This design was run with modified .lib files in place of the original ASAP7 PDK's. Gate delays, capacitances and power were changed (see the excerpt below), so these are not the results of the original ASAP7. The PDK's .lef, .gds and wire RC files are unchanged.

## src/rtl/rmap_cmd_encoder.sv

```systemverilog
// RMAP write-command encoder: turns one write request into a TX FIFO character
// stream (header, header CRC, 4 data bytes, data CRC, EOP).
module rmap_cmd_encoder #(
   parameter logic [7:0] PROTOCOL_ID = 8'h01
) (
   input  logic        clk,
   input  logic        rstN,
   input  logic        reqValid,
   output logic        reqReady,
   input  logic [31:0] reqAddr,
   input  logic [31:0] reqData,
   input  logic [15:0] reqTransId,
   input  logic [7:0]  reqKey,
   input  logic        reqVerify,
   input  logic        reqReply,
   input  logic        reqIncrement,
   input  logic [1:0]  reqReplyAddrLen,
   input  logic [95:0] reqReplyAddr,
   input  logic [7:0]  targetLogAddr,
   input  logic [7:0]  initiatorLogAddr,
   output logic        txWriteEnable,
   output logic [8:0]  txDataIn,
   input  logic        txFull,
   output logic        busy,
   output logic [15:0] pktCount
);

   typedef enum logic [2:0] {IDLE, HEADER, HCRC, DATA, DCRC, EOP} state_t;

   state_t      state, stateNext;
   logic [4:0]  byteIdx, byteIdxNext;
   logic [7:0]  crc, crcNext;
   logic        readyEn;
   logic        accept;

   logic [7:0]  tgtLa, initLa, instr, key;
   logic [15:0] transId;
   logic [31:0] addr, data;
   logic [1:0]  rplLen;
   logic [95:0] rplAligned;

   logic [4:0]  rplBytes, hdrLast, rplOff, tailOff;
   logic [7:0]  hdrByte, dataByte, txByte;
   logic        txFlag;

   function automatic logic [7:0] crc8Byte(input logic [7:0] crcIn, input logic [7:0] d);
      logic [7:0] c;
      c = crcIn;
      for (int unsigned b = 0; b < 8; b++) begin
         if (c[0] ^ d[b]) c = (c >> 1) ^ 8'hE0;
         else             c = c >> 1;
      end
      return c;
   endfunction

   assign busy          = (state != IDLE);
   assign reqReady      = (state == IDLE) && readyEn;
   assign accept        = reqValid && reqReady;
   assign txWriteEnable = busy && !txFull;
   assign txDataIn      = {txFlag, txByte};

   always_ff @(posedge clk or negedge rstN) begin
      if (!rstN) begin
         state    <= IDLE;
         byteIdx  <= '0;
         crc      <= '0;
         pktCount <= '0;
         readyEn  <= 1'b0;
      end else begin
         state    <= stateNext;
         byteIdx  <= byteIdxNext;
         crc      <= crcNext;
         readyEn  <= 1'b1;
         if (state == EOP && txWriteEnable) pktCount <= pktCount + 16'd1;
      end
   end

   // Reply address is left-aligned at capture so byte k is always at the top minus 8*k.
   always_ff @(posedge clk) begin
      if (accept) begin
         tgtLa   <= targetLogAddr;
         initLa  <= initiatorLogAddr;
         instr   <= {2'b01, 1'b1, reqVerify, reqReply, reqIncrement, reqReplyAddrLen};
         key     <= reqKey;
         transId <= reqTransId;
         addr    <= reqAddr;
         data    <= reqData;
         rplLen  <= reqReplyAddrLen;
         case (reqReplyAddrLen)
            2'd0:    rplAligned <= '0;
            2'd1:    rplAligned <= {reqReplyAddr[31:0], 64'h0};
            2'd2:    rplAligned <= {reqReplyAddr[63:0], 32'h0};
            default: rplAligned <= reqReplyAddr;
         endcase
      end
   end

   assign rplBytes = {1'b0, rplLen, 2'b00};
   assign hdrLast  = 5'd14 + rplBytes;
   assign rplOff   = byteIdx - 5'd4;
   assign tailOff  = byteIdx - 5'd4 - rplBytes;

   always_comb begin
      hdrByte = '0;
      if (byteIdx < 5'd4) begin
         case (byteIdx[1:0])
            2'd0:    hdrByte = tgtLa;
            2'd1:    hdrByte = PROTOCOL_ID;
            2'd2:    hdrByte = instr;
            default: hdrByte = key;
         endcase
      end else if (byteIdx < 5'd4 + rplBytes) begin
         hdrByte = rplAligned[8'd95 - {rplOff, 3'b000} -: 8];
      end else begin
         case (tailOff)
            5'd0:    hdrByte = initLa;
            5'd1:    hdrByte = transId[15:8];
            5'd2:    hdrByte = transId[7:0];
            5'd4:    hdrByte = addr[31:24];
            5'd5:    hdrByte = addr[23:16];
            5'd6:    hdrByte = addr[15:8];
            5'd7:    hdrByte = addr[7:0];
            5'd10:   hdrByte = 8'h04;
            default: hdrByte = 8'h00;
         endcase
      end
   end

   always_comb begin
      case (byteIdx[1:0])
         2'd0:    dataByte = data[31:24];
         2'd1:    dataByte = data[23:16];
         2'd2:    dataByte = data[15:8];
         default: dataByte = data[7:0];
      endcase
   end

   always_comb begin
      txByte = '0;
      txFlag = 1'b0;
      case (state)
         HEADER:  txByte = hdrByte;
         HCRC:    txByte = crc;
         DATA:    txByte = dataByte;
         DCRC:    txByte = crc;
         EOP:     txFlag = 1'b1;
         default: txByte = '0;
      endcase
   end

   // CRC folds in each byte as it is written, so the CRC states can emit it directly.
   always_comb begin
      stateNext   = state;
      byteIdxNext = byteIdx;
      crcNext     = crc;
      if (state == IDLE) begin
         if (accept) begin
            stateNext   = HEADER;
            byteIdxNext = '0;
            crcNext     = '0;
         end
      end else if (txWriteEnable) begin
         case (state)
            HEADER: begin
               crcNext = crc8Byte(crc, txByte);
               if (byteIdx == hdrLast) begin
                  stateNext   = HCRC;
                  byteIdxNext = '0;
               end else begin
                  byteIdxNext = byteIdx + 5'd1;
               end
            end
            HCRC: begin
               crcNext     = '0;
               byteIdxNext = '0;
               stateNext   = DATA;
            end
            DATA: begin
               crcNext = crc8Byte(crc, txByte);
               if (byteIdx == 5'd3) begin
                  stateNext   = DCRC;
                  byteIdxNext = '0;
               end else begin
                  byteIdxNext = byteIdx + 5'd1;
               end
            end
            DCRC: begin
               crcNext   = '0;
               stateNext = EOP;
            end
            default: stateNext = IDLE;
         endcase
      end
   end

endmodule
```

## config.mk

```make
export PLATFORM = asap7
export DESIGN_NAME = rmap_cmd_encoder
export DESIGN_NICKNAME = d
export VERILOG_FILES = /design/src/rtl/rmap_cmd_encoder.sv
export SDC_FILE = /design/constraint.sdc
export NUM_CORES = 1
export LEC_CHECK = 0
export BUFFER_PORTS_ARGS = -buffer_cell BUFx4_ASAP7_75t_R
export CORE_ASPECT_RATIO = 0.75
export CORE_MARGIN = 1
export CORE_UTILIZATION = 49
export CORNER = TC
export CTS_CLUSTER_DIAMETER = 8
export DETAILED_ROUTE_END_ITERATION = 7
export HOLD_SLACK_MARGIN = 10.0
export PLACE_DENSITY = 0.81
export REMOVE_ABC_BUFFERS = 1
export SYNTH_ARGS = -nofsm -noshare
export SYNTH_HDL_FRONTEND = slang
export SYNTH_SLANG_ARGS = --single-unit
export TC_NLDM_LIB_FILES = /design/modified/asap7sc7p5t_AO_RVT_TT_nldm_211120.lib /design/modified/asap7sc7p5t_INVBUF_RVT_TT_nldm_220122.lib /design/modified/asap7sc7p5t_OA_RVT_TT_nldm_211120.lib /design/modified/asap7sc7p5t_SIMPLE_RVT_TT_nldm_211120.lib /design/modified/asap7sc7p5t_SEQ_RVT_TT_nldm_220123.lib
```

## constraint.sdc

```tcl
# times in ps, capacitances in fF
create_clock -name clk -period 2310 [get_ports clk]
set_input_delay 346.5 -clock clk [delete_from_list [all_inputs] [get_ports clk]]
set_output_delay 346.5 -clock clk [all_outputs]
set_load 10 [all_outputs]
```

## asap7_excerpts/config.mk

```make
# From asap7/config.mk (excerpt)
# The design's config.mk overrides what is set with ?=.
export DONT_USE_CELLS          = *x1p*_ASAP7* *xp*_ASAP7*
export DONT_USE_CELLS          += SDF* ICG*
export MIN_ROUTING_LAYER       ?= M2
export MIN_CLK_ROUTING_LAYER   ?= M4
export MAX_ROUTING_LAYER       ?= M7
```

## asap7_excerpts/tech.lef

```lef
# From asap7/lef/asap7_tech_1x_201209.lef (excerpt)
LAYER M1
  TYPE ROUTING ;
  DIRECTION VERTICAL ;
  PITCH 0.036 ;
  WIDTH 0.018 ;
END M1
LAYER M2
  TYPE ROUTING ;
  DIRECTION HORIZONTAL ;
  WIDTH 0.018 ;
  PITCH 0.045 0.036 ;
END M2
LAYER M3
  TYPE ROUTING ;
  DIRECTION VERTICAL ;
  PITCH 0.036 ;
  WIDTH 0.018 ;
END M3
LAYER M4
  TYPE ROUTING ;
  DIRECTION HORIZONTAL ;
  PITCH 0.048 ;
  WIDTH 0.024 ;
END M4
LAYER M5
  TYPE ROUTING ;
  DIRECTION VERTICAL ;
  PITCH 0.048 ;
  WIDTH 0.024 ;
END M5
LAYER M6
  TYPE ROUTING ;
  DIRECTION HORIZONTAL ;
  PITCH 0.064 ;
  WIDTH 0.032 ;
END M6
LAYER M7
  TYPE ROUTING ;
  DIRECTION VERTICAL ;
  PITCH 0.064 ;
  WIDTH 0.032 ;
  TYPE ROUTING ;
  DIRECTION VERTICAL ;
END M7
# From asap7/lef/asap7sc7p5t_28_R_1x_220121a.lef (excerpt)
SITE asap7sc7p5t
  CLASS CORE ;
  SIZE 0.054 BY 0.270 ;
END asap7sc7p5t
```

## asap7_excerpts/setRC.tcl

```tcl
# From asap7/setRC.tcl (excerpt)
# Resistance in kohm and capacitance in fF, per um of wire. Final timing uses extracted values instead.
set_layer_rc -layer M2 -resistance 4.62311E-02 -capacitance 1.84542E-01
set_layer_rc -layer M3 -resistance 3.63251E-02 -capacitance 1.53955E-01
set_layer_rc -layer M4 -resistance 2.03083E-02 -capacitance 1.89434E-01
set_layer_rc -layer M5 -resistance 1.93005E-02 -capacitance 1.71593E-01
set_layer_rc -layer M6 -resistance 1.18619E-02 -capacitance 1.76146E-01
set_layer_rc -layer M7 -resistance 1.25311E-02 -capacitance 1.47030E-01
set_wire_rc -signal -resistance 3.23151E-02 -capacitance 1.73323E-01
set_wire_rc -clock -resistance 5.13971E-02 -capacitance 1.44549E-01
```

## asap7_excerpts/modified/cells.lib

```liberty
/* modified .lib (not the original values) */
/* Excerpt of the modified library that the flow read. Cells: for some kinds of gate, the type with
   the most instances after synthesis of the first run. It also covers part of the worst setup path
   after synthesis of the first run. Some of that path's arcs have their delay table, with only the
   index points near the path's slews and loads. Where several tables fit an arc's edges, the
   slowest sets its delay; tables that set no delay on this path are left out. The other tables are
   samples, cut to their first index points. All files have the units and conditions of the first.
   Other cells, attributes and tables are omitted. */
/* /design/modified/asap7sc7p5t_AO_RVT_TT_nldm_211120.lib (modified) */
library (asap7sc7p5t_AO_RVT_TT_nldm_211120) {
  delay_model : table_lookup;
  capacitive_load_unit (1,ff);
  leakage_power_unit : "1pW";
  time_unit : "1ps";
  voltage_unit : "1V";
  nom_voltage : 0.7;
  lu_table_template (delay_template_7x7_x1) {
    variable_1 : input_net_transition;
    variable_2 : total_output_net_capacitance;
  }
  power_lut_template (power_template_7x7_x1) {
    variable_1 : input_transition_time;
    variable_2 : total_output_net_capacitance;
  }
  cell (AO21x1_ASAP7_75t_R) {
    area : 0.08748;
    leakage_power () {
      value : 93.4264;
    }
    pin (Y) {
      direction : output;
      function : "(A1 * A2) + (B)";
      internal_power () {
        related_pin : "B";
        when : "(!A1 * !A2)";
        rise_power (power_template_7x7_x1) {
          index_1 ("5, 10, 20");
          index_2 ("0.72, 1.44, 2.88");
          values ( \
            "0.0849005, 0.0883058, 0.0910938", \
            "0.0814061, 0.0846191, 0.0875095", \
            "0.0779822, 0.0806901, 0.0843377" \
          );
        }
      }
    }
    pin (A1) {
      direction : input;
      capacitance : 0.67279;
    }
    pin (A2) {
      direction : input;
      capacitance : 0.689724;
    }
    pin (B) {
      direction : input;
      capacitance : 0.690592;
    }
  }
  cell (AO221x1_ASAP7_75t_R) {
    area : 0.1458;
    pin (Y) {
      direction : output;
      function : "(A1 * A2) + (B1 * B2) + (C)";
      timing () {
        related_pin : "B1";
        timing_sense : positive_unate;
        timing_type : combinational;
        when : "(A1 * !A2 * B2 * !C)";
        cell_fall (delay_template_7x7_x1) {
          index_1 ("5, 10, 20");
          index_2 ("0.72, 1.44");
          values ( \
            "30.1118, 34.1359", \
            "31.5156, 35.5268", \
            "34.4998, 38.5066" \
          );
        }
      }
    }
    pin (A1) {
      direction : input;
      capacitance : 0.571011;
    }
    pin (A2) {
      direction : input;
      capacitance : 0.529503;
    }
    pin (B1) {
      direction : input;
      capacitance : 0.626582;
    }
    pin (B2) {
      direction : input;
      capacitance : 0.586794;
    }
    pin (C) {
      direction : input;
      capacitance : 0.582806;
    }
  }
}
/* /design/modified/asap7sc7p5t_INVBUF_RVT_TT_nldm_220122.lib (modified) */
library (asap7sc7p5t_INVBUF_RVT_TT_nldm_211120) {
  lu_table_template (delay_template_7x7_x1) {
    variable_1 : input_net_transition;
    variable_2 : total_output_net_capacitance;
  }
  cell (BUFx2_ASAP7_75t_R) {
    area : 0.0729;
    leakage_power () {
      value : 60.0274;
    }
    pin (Y) {
      direction : output;
      function : "A";
      timing () {
        related_pin : "A";
        timing_sense : positive_unate;
        timing_type : combinational;
        cell_rise (delay_template_7x7_x1) {
          index_1 ("80, 160");
          index_2 ("2.88, 5.76, 11.52");
          values ( \
            "41.1822, 47.7381, 60.1673", \
            "51.8627, 58.5259, 70.9847" \
          );
        }
      }
    }
    pin (A) {
      direction : input;
      capacitance : 0.742648;
    }
  }
  cell (INVx1_ASAP7_75t_R) {
    area : 0.04374;
    leakage_power () {
      value : 37.3459;
    }
    pin (Y) {
      direction : output;
      function : "!A";
      timing () {
        related_pin : "A";
        timing_sense : negative_unate;
        timing_type : combinational;
        cell_fall (delay_template_7x7_x1) {
          index_1 ("20, 40, 80");
          index_2 ("5.76, 11.52, 23.04");
          values ( \
            "49.0237, 82.1262, 147.856", \
            "62.0367, 94.9694, 160.591", \
            "83.4422, 120.424, 186.13" \
          );
        }
      }
    }
    pin (A) {
      direction : input;
      capacitance : 0.607529;
    }
  }
}
/* /design/modified/asap7sc7p5t_OA_RVT_TT_nldm_211120.lib (modified) */
library (asap7sc7p5t_OA_RVT_TT_nldm_211120) {
  lu_table_template (delay_template_7x7_x1) {
    variable_1 : input_net_transition;
    variable_2 : total_output_net_capacitance;
  }
  cell (OA211x2_ASAP7_75t_R) {
    area : 0.11664;
    leakage_power () {
      value : 64.9629;
    }
    pin (Y) {
      direction : output;
      function : "(A1 * B * C) + (A2 * B * C)";
      timing () {
        related_pin : "A1";
        timing_sense : positive_unate;
        timing_type : combinational;
        cell_rise (delay_template_7x7_x1) {
          index_1 ("5, 10");
          index_2 ("1.44, 2.88");
          values ( \
            "40.1158, 46.5", \
            "42.2644, 48.6566" \
          );
        }
      }
    }
    pin (A1) {
      direction : input;
      capacitance : 0.468568;
    }
    pin (A2) {
      direction : input;
      capacitance : 0.496232;
    }
    pin (B) {
      direction : input;
      capacitance : 0.37806;
    }
    pin (C) {
      direction : input;
      capacitance : 0.388276;
    }
  }
}
/* /design/modified/asap7sc7p5t_SIMPLE_RVT_TT_nldm_211120.lib (modified) */
library (asap7sc7p5t_SIMPLE_RVT_TT_nldm_211120) {
  lu_table_template (delay_template_7x7_x1) {
    variable_1 : input_net_transition;
    variable_2 : total_output_net_capacitance;
  }
  power_lut_template (power_template_7x7_x1) {
    variable_1 : input_transition_time;
    variable_2 : total_output_net_capacitance;
  }
  cell (AND2x2_ASAP7_75t_R) {
    area : 0.08748;
    leakage_power () {
      value : 86.8759;
    }
    pin (Y) {
      direction : output;
      function : "(A * B)";
      internal_power () {
        related_pin : "B";
        rise_power (power_template_7x7_x1) {
          index_1 ("5, 10");
          index_2 ("1.44, 2.88, 5.76");
          values ( \
            "0.204863, 0.214138, 0.223635", \
            "0.200907, 0.210079, 0.219794" \
          );
        }
      }
    }
    pin (A) {
      direction : input;
      capacitance : 0.541325;
    }
    pin (B) {
      direction : input;
      capacitance : 0.589481;
    }
  }
  cell (AND4x1_ASAP7_75t_R) {
    area : 0.10206;
    pin (Y) {
      direction : output;
      function : "(A * B * C * D)";
      timing () {
        related_pin : "D";
        timing_sense : positive_unate;
        timing_type : combinational;
        cell_fall (delay_template_7x7_x1) {
          index_1 ("20, 40, 80, 160");
          index_2 ("1.44, 2.88");
          values ( \
            "33.7903, 40.7579", \
            "42.2465, 49.2874", \
            "53.6754, 60.825", \
            "69.2538, 76.7718" \
          );
        }
      }
    }
    pin (A) {
      direction : input;
      capacitance : 0.665974;
    }
    pin (B) {
      direction : input;
      capacitance : 0.618824;
    }
    pin (C) {
      direction : input;
      capacitance : 0.61522;
    }
    pin (D) {
      direction : input;
      capacitance : 0.635912;
    }
  }
  cell (FAx1_ASAP7_75t_R) {
    area : 0.20412;
    leakage_power () {
      value : 89.1194;
    }
    pin (CON) {
      direction : output;
      function : "(!A * !B) + (!A * !CI) + (!B * !CI)";
    }
    pin (SN) {
      direction : output;
      function : "(A * B * !CI) + (A * !B * CI) + (!A * B * CI) + (!A * !B * !CI)";
      timing () {
        related_pin : "CON";
        timing_sense : negative_unate;
        timing_type : combinational_fall;
        when : "(A * B * !CI)";
        cell_fall (delay_template_7x7_x1) {
          index_1 ("80, 160");
          index_2 ("1.44, 2.88");
          values ( \
            "30.8538, 41.4639", \
            "40.3594, 55.1715" \
          );
        }
      }
    }
    pin (A) {
      direction : input;
      capacitance : 2.30197;
    }
    pin (B) {
      direction : input;
      capacitance : 2.51585;
    }
    pin (CI) {
      direction : input;
      capacitance : 1.88302;
    }
  }
  cell (NAND2x1_ASAP7_75t_R) {
    area : 0.08748;
    leakage_power () {
      value : 61.1278;
    }
    pin (Y) {
      direction : output;
      function : "(!A) + (!B)";
      timing () {
        related_pin : "B";
        timing_sense : negative_unate;
        timing_type : combinational;
        cell_rise (delay_template_7x7_x1) {
          index_1 ("10, 20, 40");
          index_2 ("1.44, 2.88");
          values ( \
            "23.045, 33.324", \
            "29.3648, 39.6401", \
            "39.3965, 52.3008" \
          );
        }
      }
    }
    pin (A) {
      direction : input;
      capacitance : 1.14861;
    }
    pin (B) {
      direction : input;
      capacitance : 1.14878;
    }
  }
  cell (NOR2x1_ASAP7_75t_R) {
    area : 0.08748;
    leakage_power () {
      value : 64.8296;
    }
    pin (Y) {
      direction : output;
      function : "(!A * !B)";
      timing () {
        related_pin : "A";
        timing_sense : negative_unate;
        timing_type : combinational;
        cell_rise (delay_template_7x7_x1) {
          index_1 ("5, 10");
          index_2 ("0.72, 1.44");
          values ( \
            "9.8759, 12.8614", \
            "11.4759, 14.4849" \
          );
        }
      }
    }
    pin (A) {
      direction : input;
      capacitance : 1.35184;
    }
    pin (B) {
      direction : input;
      capacitance : 1.37319;
    }
  }
  cell (OR3x1_ASAP7_75t_R) {
    area : 0.08748;
    leakage_power () {
      value : 57.2962;
    }
    pin (Y) {
      direction : output;
      function : "(A) + (B) + (C)";
      timing () {
        related_pin : "C";
        timing_sense : positive_unate;
        timing_type : combinational;
        cell_fall (delay_template_7x7_x1) {
          index_1 ("10, 20");
          index_2 ("1.44, 2.88, 5.76");
          values ( \
            "31.6907, 37.4624, 47.417", \
            "33.7117, 39.4595, 49.4466" \
          );
        }
      }
    }
    pin (A) {
      direction : input;
      capacitance : 0.780792;
    }
    pin (B) {
      direction : input;
      capacitance : 0.730042;
    }
    pin (C) {
      direction : input;
      capacitance : 0.730419;
    }
  }
  cell (TIEHIx1_ASAP7_75t_R) {
    area : 0.04374;
    leakage_power () {
      value : 0.605015;
    }
    pin (H) {
      direction : output;
      function : "1";
    }
  }
  cell (XNOR2x2_ASAP7_75t_R) {
    area : 0.16038;
    leakage_power () {
      value : 172.672;
    }
    pin (Y) {
      direction : output;
      function : "(A * B) + (!A * !B)";
      timing () {
        related_pin : "A";
        timing_sense : negative_unate;
        timing_type : combinational;
        when : "!B";
        cell_fall (delay_template_7x7_x1) {
          index_1 ("20, 40");
          index_2 ("1.44, 2.88, 5.76, 11.52");
          values ( \
            "65.1312, 71.2418, 81.2599, 98.6112", \
            "73.0085, 79.1272, 89.1581, 106.485" \
          );
        }
      }
    }
    pin (A) {
      direction : input;
      capacitance : 1.06019;
    }
    pin (B) {
      direction : input;
      capacitance : 1.02498;
    }
  }
}
/* /design/modified/asap7sc7p5t_SEQ_RVT_TT_nldm_220123.lib (modified) */
library (asap7sc7p5t_SEQ_RVT_TT_nldm_220123) {
  lu_table_template (delay_template_7x7) {
    variable_1 : input_net_transition;
    variable_2 : total_output_net_capacitance;
  }
  power_lut_template (passive_power_template_7x1) {
    variable_1 : input_transition_time;
  }
  cell (DFFASRHQNx1_ASAP7_75t_R) {
    area : 0.37908;
    pin (QN) {
      direction : output;
      function : "IQN";
      timing () {
        related_pin : "CLK";
        timing_sense : non_unate;
        timing_type : rising_edge;
        cell_rise (delay_template_7x7) {
          index_1 ("5, 10");
          index_2 ("1.44, 2.88, 5.76");
          values ( \
            "82.45, 94.9023, 115.499", \
            "84.9656, 97.4264, 118.024" \
          );
        }
      }
    }
    pin (CLK) {
      direction : input;
      capacitance : 0.430496;
    }
    pin (D) {
      direction : input;
      capacitance : 0.522361;
    }
    pin (RESETN) {
      direction : input;
      capacitance : 0.688005;
    }
    pin (SETN) {
      direction : input;
      capacitance : 1.00389;
    }
    ff (IQN,IQNN) {
      clear : "!SETN";
      clocked_on : "CLK";
      next_state : "!D";
      preset : "!RESETN";
    }
  }
  cell (DFFHQNx1_ASAP7_75t_R) {
    area : 0.2916;
    leakage_power () {
      value : 112.571;
    }
    pin (QN) {
      direction : output;
      function : "IQN";
    }
    pin (CLK) {
      direction : input;
      capacitance : 0.441504;
      internal_power () {
        when : "(!D * !QN)";
        fall_power (passive_power_template_7x1) {
          index_1 ("5, 10, 20");
          values ( \
            "0.510715, 0.50766, 0.50241" \
          );
        }
      }
    }
    pin (D) {
      direction : input;
      capacitance : 0.519704;
    }
    ff (IQN,IQNN) {
      clocked_on : "CLK";
      next_state : "!D";
    }
  }
}
```

The following results are with the modified .lib, not the original.
### Word level (Yosys, flattened, before mapping)

Index checks and enable logic that the tools add are counted.

| word-level totals | value |
|---|---|
| flip-flop bits (word level) | 240 |
| output and inout port bits | 28 |

| cells by class | value |
|---|---|
| $lt $le $gt $ge | 2 |
| shift operators | 1 |
| equal/unequal tests | 21 |
| bitwise operators | 30 |
| add/sub/neg operators | 7 |
| muxes and demuxes | 81 |
| reductions and logical operators | 17 |

Operator list:

| kind | count |
|---|---|
| 2-to-1 mux 8 bit | 62 |
| case mux 96 bit (3 select lines) | 1 |
| variable part select 103 x 9 -> 8 bit | 1 |
| case mux 8 bit (3 select lines) | 4 |
| case mux 8 bit (8 select lines) | 1 |
| inverter 2 -> 3 bit | 15 |
| 2-to-1 mux 5 bit | 5 |
| == test 5 x 3 -> 1 bit, second input constant | 4 |
| adder 16 x 1 -> 16 bit, second input constant | 1 |
| 2-to-1 mux 3 bit | 5 |
| case mux 5 bit (3 select lines) | 1 |
| bitwise XOR 1 bit | 15 |
| case mux 3 bit (4 select lines) | 1 |
| == test 5 x 2 -> 1 bit, second input constant | 2 |
| nonzero test 4 bit | 2 |
| subtractor 7 x 8 -> 8 bit, first input constant | 1 |
| == test 3 x 2 -> 1 bit, second input constant | 2 |
| == test 3 bit, second input constant | 2 |
| != test 3 bit, second input constant | 2 |
| AND reduction 3 bit | 2 |
| adder 3 x 4 -> 5 bit, first input constant | 1 |
| adder 4 x 4 -> 5 bit, first input constant | 1 |
| adder 5 x 1 -> 5 bit, second input constant | 1 |
| == test 5 x 1 -> 1 bit, second input constant | 1 |
| other kinds (20) | 26 |

### Depth between registers and ports, before layout

Gate-level depths: netlist of the first run.

| depth | value |
|---|---|
| depth in word-level cells | 47 |
| gate-level depth with buffers | 15 |
| mapped depth without buffers | 12 |

### Worst setup path after synthesis of the first run

Ideal clock, no wire load.

| timing | value |
|---|---|
| kind | register -> output |
| start | reg byteIdx[2] |
| end | out txDataIn[1] |
| data required time | 1963.5 ps |
| stages on the path, launching flop included | 12 |
| data arrival time | 711.6 ps |
| path slack | 1251.9 ps |
| cell sequence | DFFASRHQNx1 BUFx2 XNOR2x2 FAx1 AND4x1 AND2x4 OR3x1 BUFx6f AO221x1 OR5x1 NAND2x1 INVx1 |

| between the ends | value |
|---|---|
| word-level cells in the longest chain between the ends | 7 |

Ends and longest elaborated chain:

| what | RTL line | text |
|---|---|---|
| start: declaration | 31 | `logic [4:0] byteIdx, byteIdxNext;` |
| start signal: assignment | 71 | `byteIdx <= byteIdxNext;` |
| branches (longest 5 deep; another with subtractor 7 x 8 -> 8 bit) | -- |  |
| 2-to-1 mux 8 bit * | 105 | `if (byteIdx < 5'd4) begin` |
| case mux 8 bit (3 select lines) * | 141 | `case (state)` |
| end: declaration | 22 | `output logic [8:0] txDataIn,` |

Mark *: on every way between the ends.

### Final worst setup path of the first run

Same ends and word-level chain as after synthesis.

### Use of the excerpt's cells after synthesis of the first run

Cells by type:

| cell type | count | area (µm²) |
|---|---|---|
| AO21x1 | 274 | 23.970 |
| DFFHQNx1 | 205 | 59.778 |
| INVx1 | 164 | 7.173 |
| AND2x2 | 131 | 11.460 |
| NOR2x1 | 100 | 8.748 |
| BUFx2 | 95 | 6.926 |
| NAND2x1 | 79 | 6.911 |
| OA211x2 | 77 | 8.981 |
| OR3x1 | 47 | 4.112 |
| AO221x1 | 44 | 6.415 |
| DFFASRHQNx1 | 33 | 12.510 |
| XNOR2x2 | 15 | 2.406 |
| AND4x1 | 5 | 0.510 |
| FAx1 | 1 | 0.204 |
| TIEHIx1 | 1 | 0.044 |
| other types (38) | 291 | 32.353 |
| all cells | 1562 | 192.500 |

### Slew, load and delay along the worst setup path after synthesis of the first run

Ideal clock, no wire load.

| launch | value |
|---|---|
| kind | register -> output |
| launch clock arrival | 0.0 ps |

Arcs:

| cell type | arc | edges | input slew (ps) | fanout | load capacitance (fF) | arc delay (ps) | arrival at the output (ps) |
|---|---|---|---|---|---|---|---|
| DFFASRHQNx1 | CLK to QN | rise to rise | 0.0 | 6 | 5.76 | 113.0 | 113.0 |
| BUFx2 | A to Y | rise to rise | 92.3 | 10 | 6.16 | 50.3 | 163.2 |
| XNOR2x2 | A to Y | rise to fall | 34.7 | 2 | 3.43 | 78.9 | 242.2 |
| FAx1 | B to CON | fall to rise | 31.7 | 2 | 3.30 | 50.0 | 292.2 |
| FAx1 | CON to SN | rise to fall | 88.6 | 4 | 2.34 | 38.8 | 331.0 |
| AND4x1 | D to Y | fall to fall | 70.5 | 2 | 2.25 | 55.0 | 386.0 |
| AND2x4 | B to Y | fall to fall | 27.8 | 2 | 1.25 | 34.0 | 420.0 |
| OR3x1 | C to Y | fall to fall | 10.5 | 2 | 2.31 | 35.3 | 455.3 |
| BUFx6f | A to Y | fall to fall | 21.8 | 10 | 6.37 | 26.1 | 481.4 |
| AO221x1 | B1 to Y | fall to fall | 13.0 | 1 | 0.67 | 32.1 | 513.5 |
| OR5x1 | E to Y | fall to fall | 13.4 | 3 | 2.92 | 57.4 | 570.9 |
| NAND2x1 | B to Y | fall to rise | 30.9 | 3 | 2.59 | 44.1 | 615.0 |
| INVx1 | A to Y | rise to fall | 57.0 | 1 | 10.00 | 96.6 | 711.6 |

| at the end point | value |
|---|---|
| data arrival time | 711.6 ps |
| data required time | 1963.5 ps |
| path slack | 1251.9 ps |

The following results are with the modified .lib, not the original.
==> out/results.ini, run 1 <==
[power_and_ir_drop]
p_leak_uw=0.105
p_per_area_nw_per_um2=3360
ir_drop_uv=1170

[layout]
post-route-util=0.572
fin_nets=1958
areaGrowthSynthToFinish_pct=15.4
drive_gt1_frac=0.342
antenna_cells=0

[drt]
vias=14683
drt_iter0_drc=491
detail_route.wirelength_um=4560
drc=0
vias_per_cell=7.79
wl_m2_um=1680
m4WireLength_um=568
drtPass1Iterations=4
wl_m3_um=2100
ant_nets=0
routedWlPerCell_um=2.42

[critical_path]
rrSetupSlack_ps=1289
cp.arrival_ps=956
worstRegToRegCells=12
startpoint_type=flip-flop
endpoint=txDataIn[1]
regToRegEndpoint=crc[4]$_DFFE_PN0P_
cp.required_ps=1964
cp_max_fo=15
startpoint=byteIdx[2]$_DFFE_PN0P_
crit_type=flip-flop to output pin
rr_startpoint=byteIdx[2]$_DFFE_PN0P_
cp-end-kind=output pin

[floorplanning]
io_pins=237
rows=63
die_h_um=19.2
start_util=0.495
dieArea_um2=477
die_w_um=24.9
core_area_um2=389

[timing]
hold_viol=0
maxSlewViolCount=0
min_period_ps=1303
setup_tns_ps=0
slew_headroom=0.116
worst_pin_slew_ps=283
rsz0062_at_grt=no
fmax_ghz=0.768
timing.hold.ws_ps=98.2
finalCritPeriodShare=0.564
setup_viol=0
clock_skew_ps=11.4

[clock_tree]
clkSlewWorstSetupHoldPaths_ps=19
post-cts-setup-buffer-count=0
cts_tree=done
cts_sinks=238
htree_levels=1
cts_root_buf=BUFx8
clk_latency_ps=102
ctsResizeCount=0
clock_path_buffers=3
cts_buffers=16
postCtsHoldBufs=0

[status]
status=complete, no violations

[logic_synthesis]
ys_seq_area_frac=0.376
syn_area_per_cell_um2=0.123
syn_area_um2=193
ys_types=53
synth-seq-cells=238
yosys_warnings=1
synth_cells=1562

[placement]
dpl.hpwl_um=3230
place.gp.congestion=0.598
port_buffers=236

[global_route]
grt_start_max_net_pins=123
grt.overflow.total=0
grt_pass1_vias=13623
gr-usage-all-layers=0.113
grt_pass1_wl_um=6970

[hold_path]
hold_class=flip-flop to flip-flop

[flow_run]
cap_violations=0

==> synthesized netlist by cell type, drive strengths merged <==
cell,number,area (µm²)
AO21,274,24.0
DFFHQN,205,59.8
INV,172,7.73
AND2,133,11.8
BUF,114,9.17
NOR2,100,8.75
AND3,95,8.33
NAND2,79,6.91
OA211,77,8.98
OA21,53,5.41
OR3,47,4.11
AO221,46,6.74
DFFASRHQN,33,12.5
OAI21,18,2.10
OR2,17,1.49
XNOR2,17,2.76
OAI22,13,1.90
AO22,9,1.20
AO32,7,0.816
AND4,6,0.627
OA31,6,1.31
OR4,6,0.627
OR5,5,0.583
AND5,4,0.642
AOI21,4,0.467
NOR3,4,0.642
XOR2,4,0.671
AO211,2,0.467
AO31,2,0.467
AOI221,2,0.408
NAND3,2,0.321
AOI211,1,0.175
AOI22,1,0.146
FA,1,0.204
OA222,1,0.175
OA33,1,0.146
TIEHI,1,0.0437
==> worst min-delay path by stage <==
stage | startpoint | end | slack [ps] | cells past startpoint
5_1_grt | rplAligned[15]$_SDFFCE_PP0P_ | rplAligned[15]$_SDFFCE_PP0P_ | 100 | 2
3_5_place_dp | rplAligned[0]$_SDFFCE_PP0P_ | rplAligned[0]$_SDFFCE_PP0P_ | 98 | 2
3_3_place_gp | instr[2]$_DFFE_PP_ | instr[2]$_DFFE_PP_ | 98 | 2
4_1_cts | instr[2]$_DFFE_PP_ | instr[2]$_DFFE_PP_ | 98 | 2
2_1_floorplan | rplAligned[0]$_SDFFCE_PP0P_ | rplAligned[0]$_SDFFCE_PP0P_ | 96 | 2
6_report | rplAligned[46]$_DFFE_PP_ | rplAligned[46]$_DFFE_PP_ | 98 | 2
==> area by class of cell <==
| type | instances | area [µm²] |
|---|---|---|
| Inverter | 172 | 7.76 |
| Clock inverter | 10 | 2.73 |
| Tie cell | 34 | 1.49 |
| Multi-Input combinational cell | 1037 | 103 |
| Fill cell | 1963 | 166 |
| Sequential cell | 238 | 72.3 |
| Timing Repair Buffer | 249 | 25.7 |
| Tap cell | 126 | 3.67 |
| Clock buffer | 18 | 5.10 |
==> per-layer routing <==
layer  vias to the layer above  part of all wire  track usage
M1                        5680                 -            -
M2                        7816              0.37        0.266
M3                        1000              0.46        0.220
M7                           -                 0            0
M5                           2             0.045       0.0302
M6                           0                 0            0
M4                         185              0.12       0.0349
==> kinds of logic (layout without fill, tap and decap cells) <==
family,count (synthesis),after routing,synth area share
other cells,1,34,0.000227
fa+ha+maj,1,1,0.00106
compound gates,517,517,0.285
xor+xnor,21,21,0.0178
simple gates,498,498,0.233
buf+inv,286,449,0.0878
flops,238,238,0.376
==> report_power, final <==
part | internal [µW] | total, µW | switching (µW) | leakage, µW
clock | 49.0 | 103 | 53.7 | 0.00512
combinational | 190 | 396 | 206 | 0.0746
sequential | 203 | 248 | 45.0 | 0.0257
==> registers in the layout (all words and copies together), names as in the netlist <==
name / count
instr: 4
rplLen: 1
transId: 16
tgtLa: 8
data: 32
byteIdx: 5
rplAligned: 96
pktCount: 16
initLa: 8
key: 8
crc: 8
state: 3
addr: 32
readyEn: 1
==> layout by cell type (no fill, tap or decap), types with 3 or more instances in the layout <==
master | Yosys | routed
OAI22x1 | 13 | 13
AO221x1 | 44 | 44
INVx2 | 5 | 7
XNOR2x2 | 15 | 15
OR2x2 | 17 | 17
BUFx16f | 0 | 14
BUFx3 | 7 | 10
TIEHIx1 | 1 | 34
AO22x1 | 8 | 8
OR3x1 | 47 | 47
AND3x1 | 94 | 94
AND2x2 | 131 | 131
OR4x1 | 5 | 5
DFFHQNx1 | 205 | 205
AO21x1 | 274 | 274
OR5x1 | 5 | 5
BUFx4 | 0 | 236
AO32x1 | 7 | 7
OA21x2 | 53 | 53
NOR2x1 | 100 | 100
OA31x2 | 6 | 6
OAI21x1 | 18 | 18
DFFASRHQNx1 | 33 | 33
NOR3x1 | 4 | 4
NAND2x1 | 79 | 79
INVx1 | 164 | 163
AOI21x1 | 4 | 4
BUFx8 | 0 | 3
BUFx6f | 8 | 3
AND5x1 | 3 | 3
OA211x2 | 77 | 77
AND4x1 | 5 | 5
==> metrics by stage <==
step	area [µm²]	cells	total power, µW	setup WS [ps]
floorplan	185	1481	613	116
global placement	214	1855	638	1144
detailed placement	214	1855	643	1132
CTS	222	1883	744	1020
global route	222	1884	769	990
finish	222	1884	746	1007
==> critical path: stages, from the launching register on <==
cell and delay [ps]:
DFFASRHQNx1 169, XNOR2x2 113, FAx1 55, XNOR2x1 96, OAI21x1 74, OA31x2 104, AND4x2 43, OR5x1 56
NAND2x1 50, INVx1 39, BUFx4 51
(Power assumes the default switching activity.)
==> inputs of run 2 (changes only) <==
==> constraint.sdc (replaced) <==
# times in ps, capacitances in fF
create_clock -name clk -period 1340 [get_ports clk]
set_input_delay 201 -clock clk [delete_from_list [all_inputs] [get_ports clk]]
set_output_delay 201 -clock clk [all_outputs]
set_load 10 [all_outputs]
The following results are with the modified .lib, not the original.
==> run 2 against run 1 <==
The run now ends with slew limit unresolved. Sequential power increased by 73%. Clock skew shrank 1.8 ps. Flip-flop and latch count unchanged. First-iteration DRC count increased by 12%. Core utilization fell by 0.44 points. Cell area is 0.77% lower. Count of clock-buffer cells in the layout fell by 1. Clock power increased by 55%. Final cell count decreased by 0.27%. Register-to-register slack got worse by 960 ps. Combinational power up 72%. Hold slack improved by 0.19 ps. Critical path type unchanged. Critical endpoint unchanged.
==> out/results.ini, run 2 (synthesis gave the netlist of run 1 again) <==
[layout]
largest_registers=rplAligned x96, addr x32, data x32
largest_reg_flops=96  ; unchanged
areaGrowthSynthToFinish_pct=14.5
layout_common_cells=274 x AO21x1, 236 x BUFx4, 205 x DFFHQNx1, 163 x INVx1, 131 x AND2x2
largest_register=rplAligned
fin_nets=1955  ; -0.15%
antenna_cells=0  ; unchanged
final_common_cell=AO21x1
post-route-util=0.567  ; -0.00439
drive_gt1_frac=0.341  ; -0.00188
layoutNonFillerInstCount=1879  ; -0.27%

[global_route]
grt_pass1_wl_um=7010  ; +0.46%
grt_start_max_net_pins=103  ; -16%
grt.overflow.total=0  ; unchanged
gr-usage-all-layers=0.113  ; about the same
grt_pass1_vias=13433  ; -1.4%

[hold_path]
hold_class=flip-flop to flip-flop

[critical_path]
slowest_delay_ps=170  ; about the same
crit_chain=XNOR2x2, FAx1, XNOR2x1, OAI21x1, OA31x2, AND4x2, OR5x1, NAND2x1, INVx1, BUFx4
crit_type=flip-flop to output pin
cp.required_ps=1139  ; -825 ps
endpoint=txDataIn[1]
startpoint_type=flip-flop
cp.depth=10  ; unchanged
path_buf_inv=2  ; unchanged
worstRegToRegCells=12  ; unchanged
crit_family=XOR/XNOR gates
cp.arrival_ps=943  ; -13 ps
rr_startpoint=byteIdx[2]$_DFFE_PN0P_
slowest_stage=DFFASRHQNx1
cp-end-kind=output pin
startpoint=byteIdx[2]$_DFFE_PN0P_
cp_max_fo=15  ; unchanged
regToRegEndpoint=crc[4]$_DFFE_PN0P_
rrSetupSlack_ps=333  ; -956 ps

[flow_run]
cap_violations=0  ; unchanged

[clock_tree]
cts_sinks=238  ; unchanged
ctsResizeCount=0  ; unchanged
postCtsHoldBufs=0  ; unchanged
clock_path_buffers=3  ; unchanged
post-cts-setup-buffer-count=0  ; unchanged
clk_latency_ps=97  ; -5 ps
cts_buffers=15  ; -1
htree_levels=1  ; unchanged
clkSlewWorstSetupHoldPaths_ps=19  ; about the same
cts_tree=done
cts_root_buf=BUFx8

[timing]
fmax_ghz=0.874
rsz0062_at_grt=no
slew_headroom=-0.0743  ; -0.190
maxSlewViolCount=53  ; +53
clock_skew_ps=9.59  ; -1.82 ps
setup_viol=0  ; unchanged
worst_pin_slew_ps=344  ; +60.8 ps
timing.hold.ws_ps=98.4  ; +0.191 ps
hold_viol=0  ; unchanged
finalCritPeriodShare=0.854
min_period_ps=1144

[floorplanning]
rows=63  ; unchanged
start_util=0.495  ; unchanged
die_w_um=24.9  ; unchanged
die_h_um=19.2  ; unchanged
io_pins=237  ; unchanged
core_area_um2=389  ; unchanged
dieArea_um2=477  ; unchanged

[drt]
routedWlPerCell_um=2.43  ; +0.35%
vias=14646  ; -0.25%
ant_nets=0  ; unchanged
vias_per_cell=7.79  ; about the same
drc=0  ; unchanged
drtPass1Iterations=4  ; unchanged
detail_route.wirelength_um=4560  ; about the same
drt_iter0_drc=550  ; +12%

[placement]
place.gp.congestion=0.589  ; -1.4%
port_buffers=236  ; unchanged
dpl.hpwl_um=3230  ; -0.15%
placed_cells=1854  ; -0.054%

[status]
violations=slew limit
status=finished with violations

[power_and_ir_drop]
p_per_area_nw_per_um2=5760  ; +71%
ir_drop_uv=2390  ; +100%
total_power_uw=1270  ; +70%
p_leak_uw=0.104  ; -1.1%

-- run 2: per-stage QoR --
step	TNS, ps	instance area, µm²	worst slack [ps]
6_report	0	220	196
4_1_cts	0	220	205
2_1_floorplan	-136860	185	-729
5_1_grt	0	220	170
3_5_place_dp	0	214	310
3_3_place_gp	0	214	328
-- run 2: worst min path at each step --
| stage | startpoint | endpoint | slack, ps | depth (start not counted) |
|---|---|---|---|---|
| 5_1_grt | rplAligned[5]$_SDFFCE_PP0P_ | rplAligned[5]$_SDFFCE_PP0P_ | 101 | 2 |
| 3_5_place_dp | rplAligned[36]$_DFFE_PP_ | rplAligned[36]$_DFFE_PP_ | 98 | 2 |
| 2_1_floorplan | rplAligned[0]$_SDFFCE_PP0P_ | rplAligned[0]$_SDFFCE_PP0P_ | 96 | 2 |
| 6_report | rplAligned[5]$_SDFFCE_PP0P_ | rplAligned[5]$_SDFFCE_PP0P_ | 98 | 2 |
| 4_1_cts | rplAligned[41]$_DFFE_PP_ | rplAligned[41]$_DFFE_PP_ | 99 | 2 |
| 3_3_place_gp | rplAligned[3]$_SDFFCE_PP0P_ | rplAligned[3]$_SDFFCE_PP0P_ | 98 | 2 |
-- run 2: routing by layer --
layer | part of all wire | wire, µm | GRT usage
M7 | 0 | 0 | 0
M6 | 0 | 0 | 0
M5 | 0.045 | 205 | 0.0278
M4 | 0.12 | 528 | 0.0323
M3 | 0.45 | 2060 | 0.215
M2 | 0.39 | 1770 | 0.277
-- run 2: worst min-delay path, stage by stage, from the launching register on --
cell and delay [ps]:
DFFHQNx1 72, INVx1 21, AO21x1 27
-- run 2: final cells by class --
class	instances	area, µm²
clock buffers	17	4.81
clock inverters	8	1.72
fillers	2019	168
inverters	172	7.76
multi-input cells	1037	103
flip-flops and latches	238	72.3
well taps	126	3.67
tie cells	34	1.49
repair buffers	247	25.3
-- run 2: power breakdown --
| group | switching, µW | internal, µW | total (µW) | leakage, µW |
|---|---|---|---|---|
| Sequential | 78.8 | 349 | 428 | 0.0257 |
| Combinational | 355 | 326 | 681 | 0.0743 |
| Clock | 83.8 | 76.5 | 160 | 0.00426 |
| Total | 517 | 752 | 1270 | 0.104 |
==> inputs of run 3 (changes only) <==
--- a/config.mk
+++ b/config.mk
@@ -14,6 +14,7 @@
 export DETAILED_ROUTE_END_ITERATION = 7
 export HOLD_SLACK_MARGIN = 10.0
 export PLACE_DENSITY = 0.81
+export RECOVER_POWER = 25
 export REMOVE_ABC_BUFFERS = 1
 export SYNTH_ARGS = -nofsm -noshare
 export SYNTH_HDL_FRONTEND = slang
The following results are with the modified .lib, not the original.
==> run 3 against run 2 <==
The run ends with capacitance limit, slew limit unresolved. Non-clock buffer count unchanged. Die area did not move. Worst setup slack got worse by 0.51 ps. Count of clock-buffer cells in the layout unchanged. Final cell count is the same. Sequential share of layout area rose by 0.061 points. Hold slack hardly changed. Sequential power about the same. Critical endpoint unchanged. Largest power group unchanged.
==> out/results.ini, run 3 (synthesis gave the netlist of run 1 again) <==
[status]
status=finished with violations
violations=capacitance limit, slew limit

[critical_path]
cp.required_ps=1139  ; about the same
slowest_stage=DFFASRHQNx1
path_buf_inv=2  ; unchanged
crit_type=flip-flop to output pin
crit_chain=XNOR2x2, FAx1, XNOR2x1, OAI21x1, OA31x2, AND4x2, OR5x1, NAND2x1, INVx1, BUFx4
slowest_delay_ps=171  ; about the same
cp.arrival_ps=944  ; about the same
startpoint_type=flip-flop
rrSetupSlack_ps=332  ; about the same
crit_family=XOR/XNOR gates
cp-end-kind=output pin
cp_max_fo=15  ; unchanged

[floorplanning]
rows=63  ; unchanged
start_util=0.495  ; unchanged
die_h_um=19.2  ; unchanged
core_area_um2=389  ; unchanged
dieArea_um2=477  ; unchanged
die_w_um=24.9  ; unchanged
io_pins=237  ; unchanged

[power_and_ir_drop]
p_sw_uw=518  ; about the same
pwr-share-clk=0.126  ; about the same
combinationalPowerShare=0.536  ; about the same
p_sw_frac=0.408  ; about the same
seqPwrFrac=0.337  ; about the same
ir_drop_uv=2390  ; about the same
p_per_area_nw_per_um2=5770  ; +0.16%
total_power_uw=1270  ; about the same
p_leak_uw=0.104  ; -0.37%
internal_power_uw=752  ; about the same

[drt]
ant_nets=0  ; unchanged
detail_route.wirelength_um=4560  ; about the same
drc=0  ; unchanged
routedWlPerCell_um=2.43  ; about the same
wl_m3_um=2050  ; -0.34%
drt_iter0_drc=532  ; -3.3%
vias=14660  ; +0.096%
drtPass1Iterations=4  ; unchanged
m4WireLength_um=533  ; +0.95%
vias_per_cell=7.80  ; about the same
wl_m2_um=1780  ; +0.34%

[timing]
rsz0062_at_grt=no
worst_pin_slew_ps=524  ; +180 ps
maxSlewViolCount=87  ; +64%
fin_ws_ps=195  ; -0.506 ps
fmax_ghz=0.874  ; about the same
setup_viol=0  ; unchanged
slew_headroom=-0.636  ; -0.562
finalCritPeriodShare=0.854  ; about the same
hold_viol=0  ; unchanged
timing.hold.ws_ps=98.4  ; +0.0132 ps
clock_skew_ps=9.82  ; +0.224 ps
min_period_ps=1145  ; +0.506 ps

[clock_tree]
post-cts-setup-buffer-count=0  ; unchanged
clk_latency_ps=97  ; about the same
cts_root_buf=BUFx8
cts_tree=done
cts_buffers=15  ; unchanged
ctsResizeCount=0  ; unchanged
cts_sinks=238  ; unchanged
htree_levels=1  ; unchanged
clock_path_buffers=3  ; unchanged
postCtsHoldBufs=0  ; unchanged
clkSlewWorstSetupHoldPaths_ps=19  ; about the same

[layout]
multiInputGateArea_um2=103  ; unchanged
drive_gt1_frac=0.340  ; -0.000570
largest_registers=rplAligned x96, addr x32, data x32
nFillCells=2028  ; +0.45%
largest_register=rplAligned
areaGrowthSynthToFinish_pct=14.3
largest_reg_flops=96  ; unchanged
final_common_cell=AO21x1
fin_nets=1955  ; unchanged
antenna_cells=0  ; unchanged
final-seq-area_um2=72.3  ; unchanged
layout_common_cells=274 x AO21x1, 225 x BUFx4, 205 x DFFHQNx1, 164 x INVx1, 131 x AND2x2

[flow_run]
cap_violations=1  ; +1

[placement]
dpl.hpwl_um=3230  ; unchanged
place.gp.congestion=0.589  ; unchanged
pre_cts_slack_ps=310  ; unchanged
port_buffers=236  ; unchanged

[global_route]
gr-usage-all-layers=0.113  ; unchanged
grt_start_max_net_pins=103  ; unchanged
grt.overflow.total=0  ; unchanged
grt_pass1_vias=13433  ; unchanged
grt_pass1_wl_um=7010  ; unchanged

[hold_path]
hold_class=flip-flop to flip-flop

run 3: routing by layer:
metal | global-route usage | part of all wire
M4 | 0.0323 | 0.12
M2 | 0.277 | 0.39
M7 | 0 | 0
M5 | 0.0278 | 0.044
M6 | 0 | 0
M3 | 0.215 | 0.45
run 3: stage by stage:
step	instance area [µm²]	utilization	instances	TNS (ps)
finish	220	0.566	1879	0
global route	220	0.566	1879	0
CTS	220	0.567	1879	0
detailed placement	214	0.550	1854	0
global placement	214	0.550	1854	0
floorplan	185	-	1481	-136860
run 3: final cells by class:
class / instances / share of cell area
clock buffers: 17 / 0.0219
clock inverters: 8 / 0.00782
inverters: 172 / 0.0352
multi-input cells: 1037 / 0.470
flip-flops and latches: 238 / 0.329
well taps: 126 / 0.0167
tie cells: 34 / 0.00676
repair buffers: 247 / 0.113
run 3: power by group through the flow:
stage	clock (µW)	combinational [µW]	sequential, µW
3_3_place_gp	0	667	434
4_1_cts	161	678	428
6_report	160	681	428
2_1_floorplan	0	607	449
3_5_place_dp	0	676	435
5_1_grt	168	708	434
run 3: tightest hold or removal path: cells and delay by family, from the launching register on:
| kind | cells | cell delay, ps |
|---|---|---|
| AO/OA/AOI/OAI | 1 | 27 |
| buffers and inverters | 1 | 21 |
| flip-flops | 1 | 72 |
run 3: final timing paths:
path,from,to,cells past startpoint
max,byteIdx[2]$_DFFE_PN0P_,txDataIn[1],10
min,rplAligned[5]$_SDFFCE_PP0P_,rplAligned[5]$_SDFFCE_PP0P_,2
max reg2reg,byteIdx[2]$_DFFE_PN0P_,crc[4]$_DFFE_PN0P_,12
min reg2reg,rplAligned[5]$_SDFFCE_PP0P_,rplAligned[5]$_SDFFCE_PP0P_,2
max in group asynchronous,rstN,pktCount[1]$_DFFE_PN0P_,1
min in group asynchronous,rstN,crc[4]$_DFFE_PN0P_,1
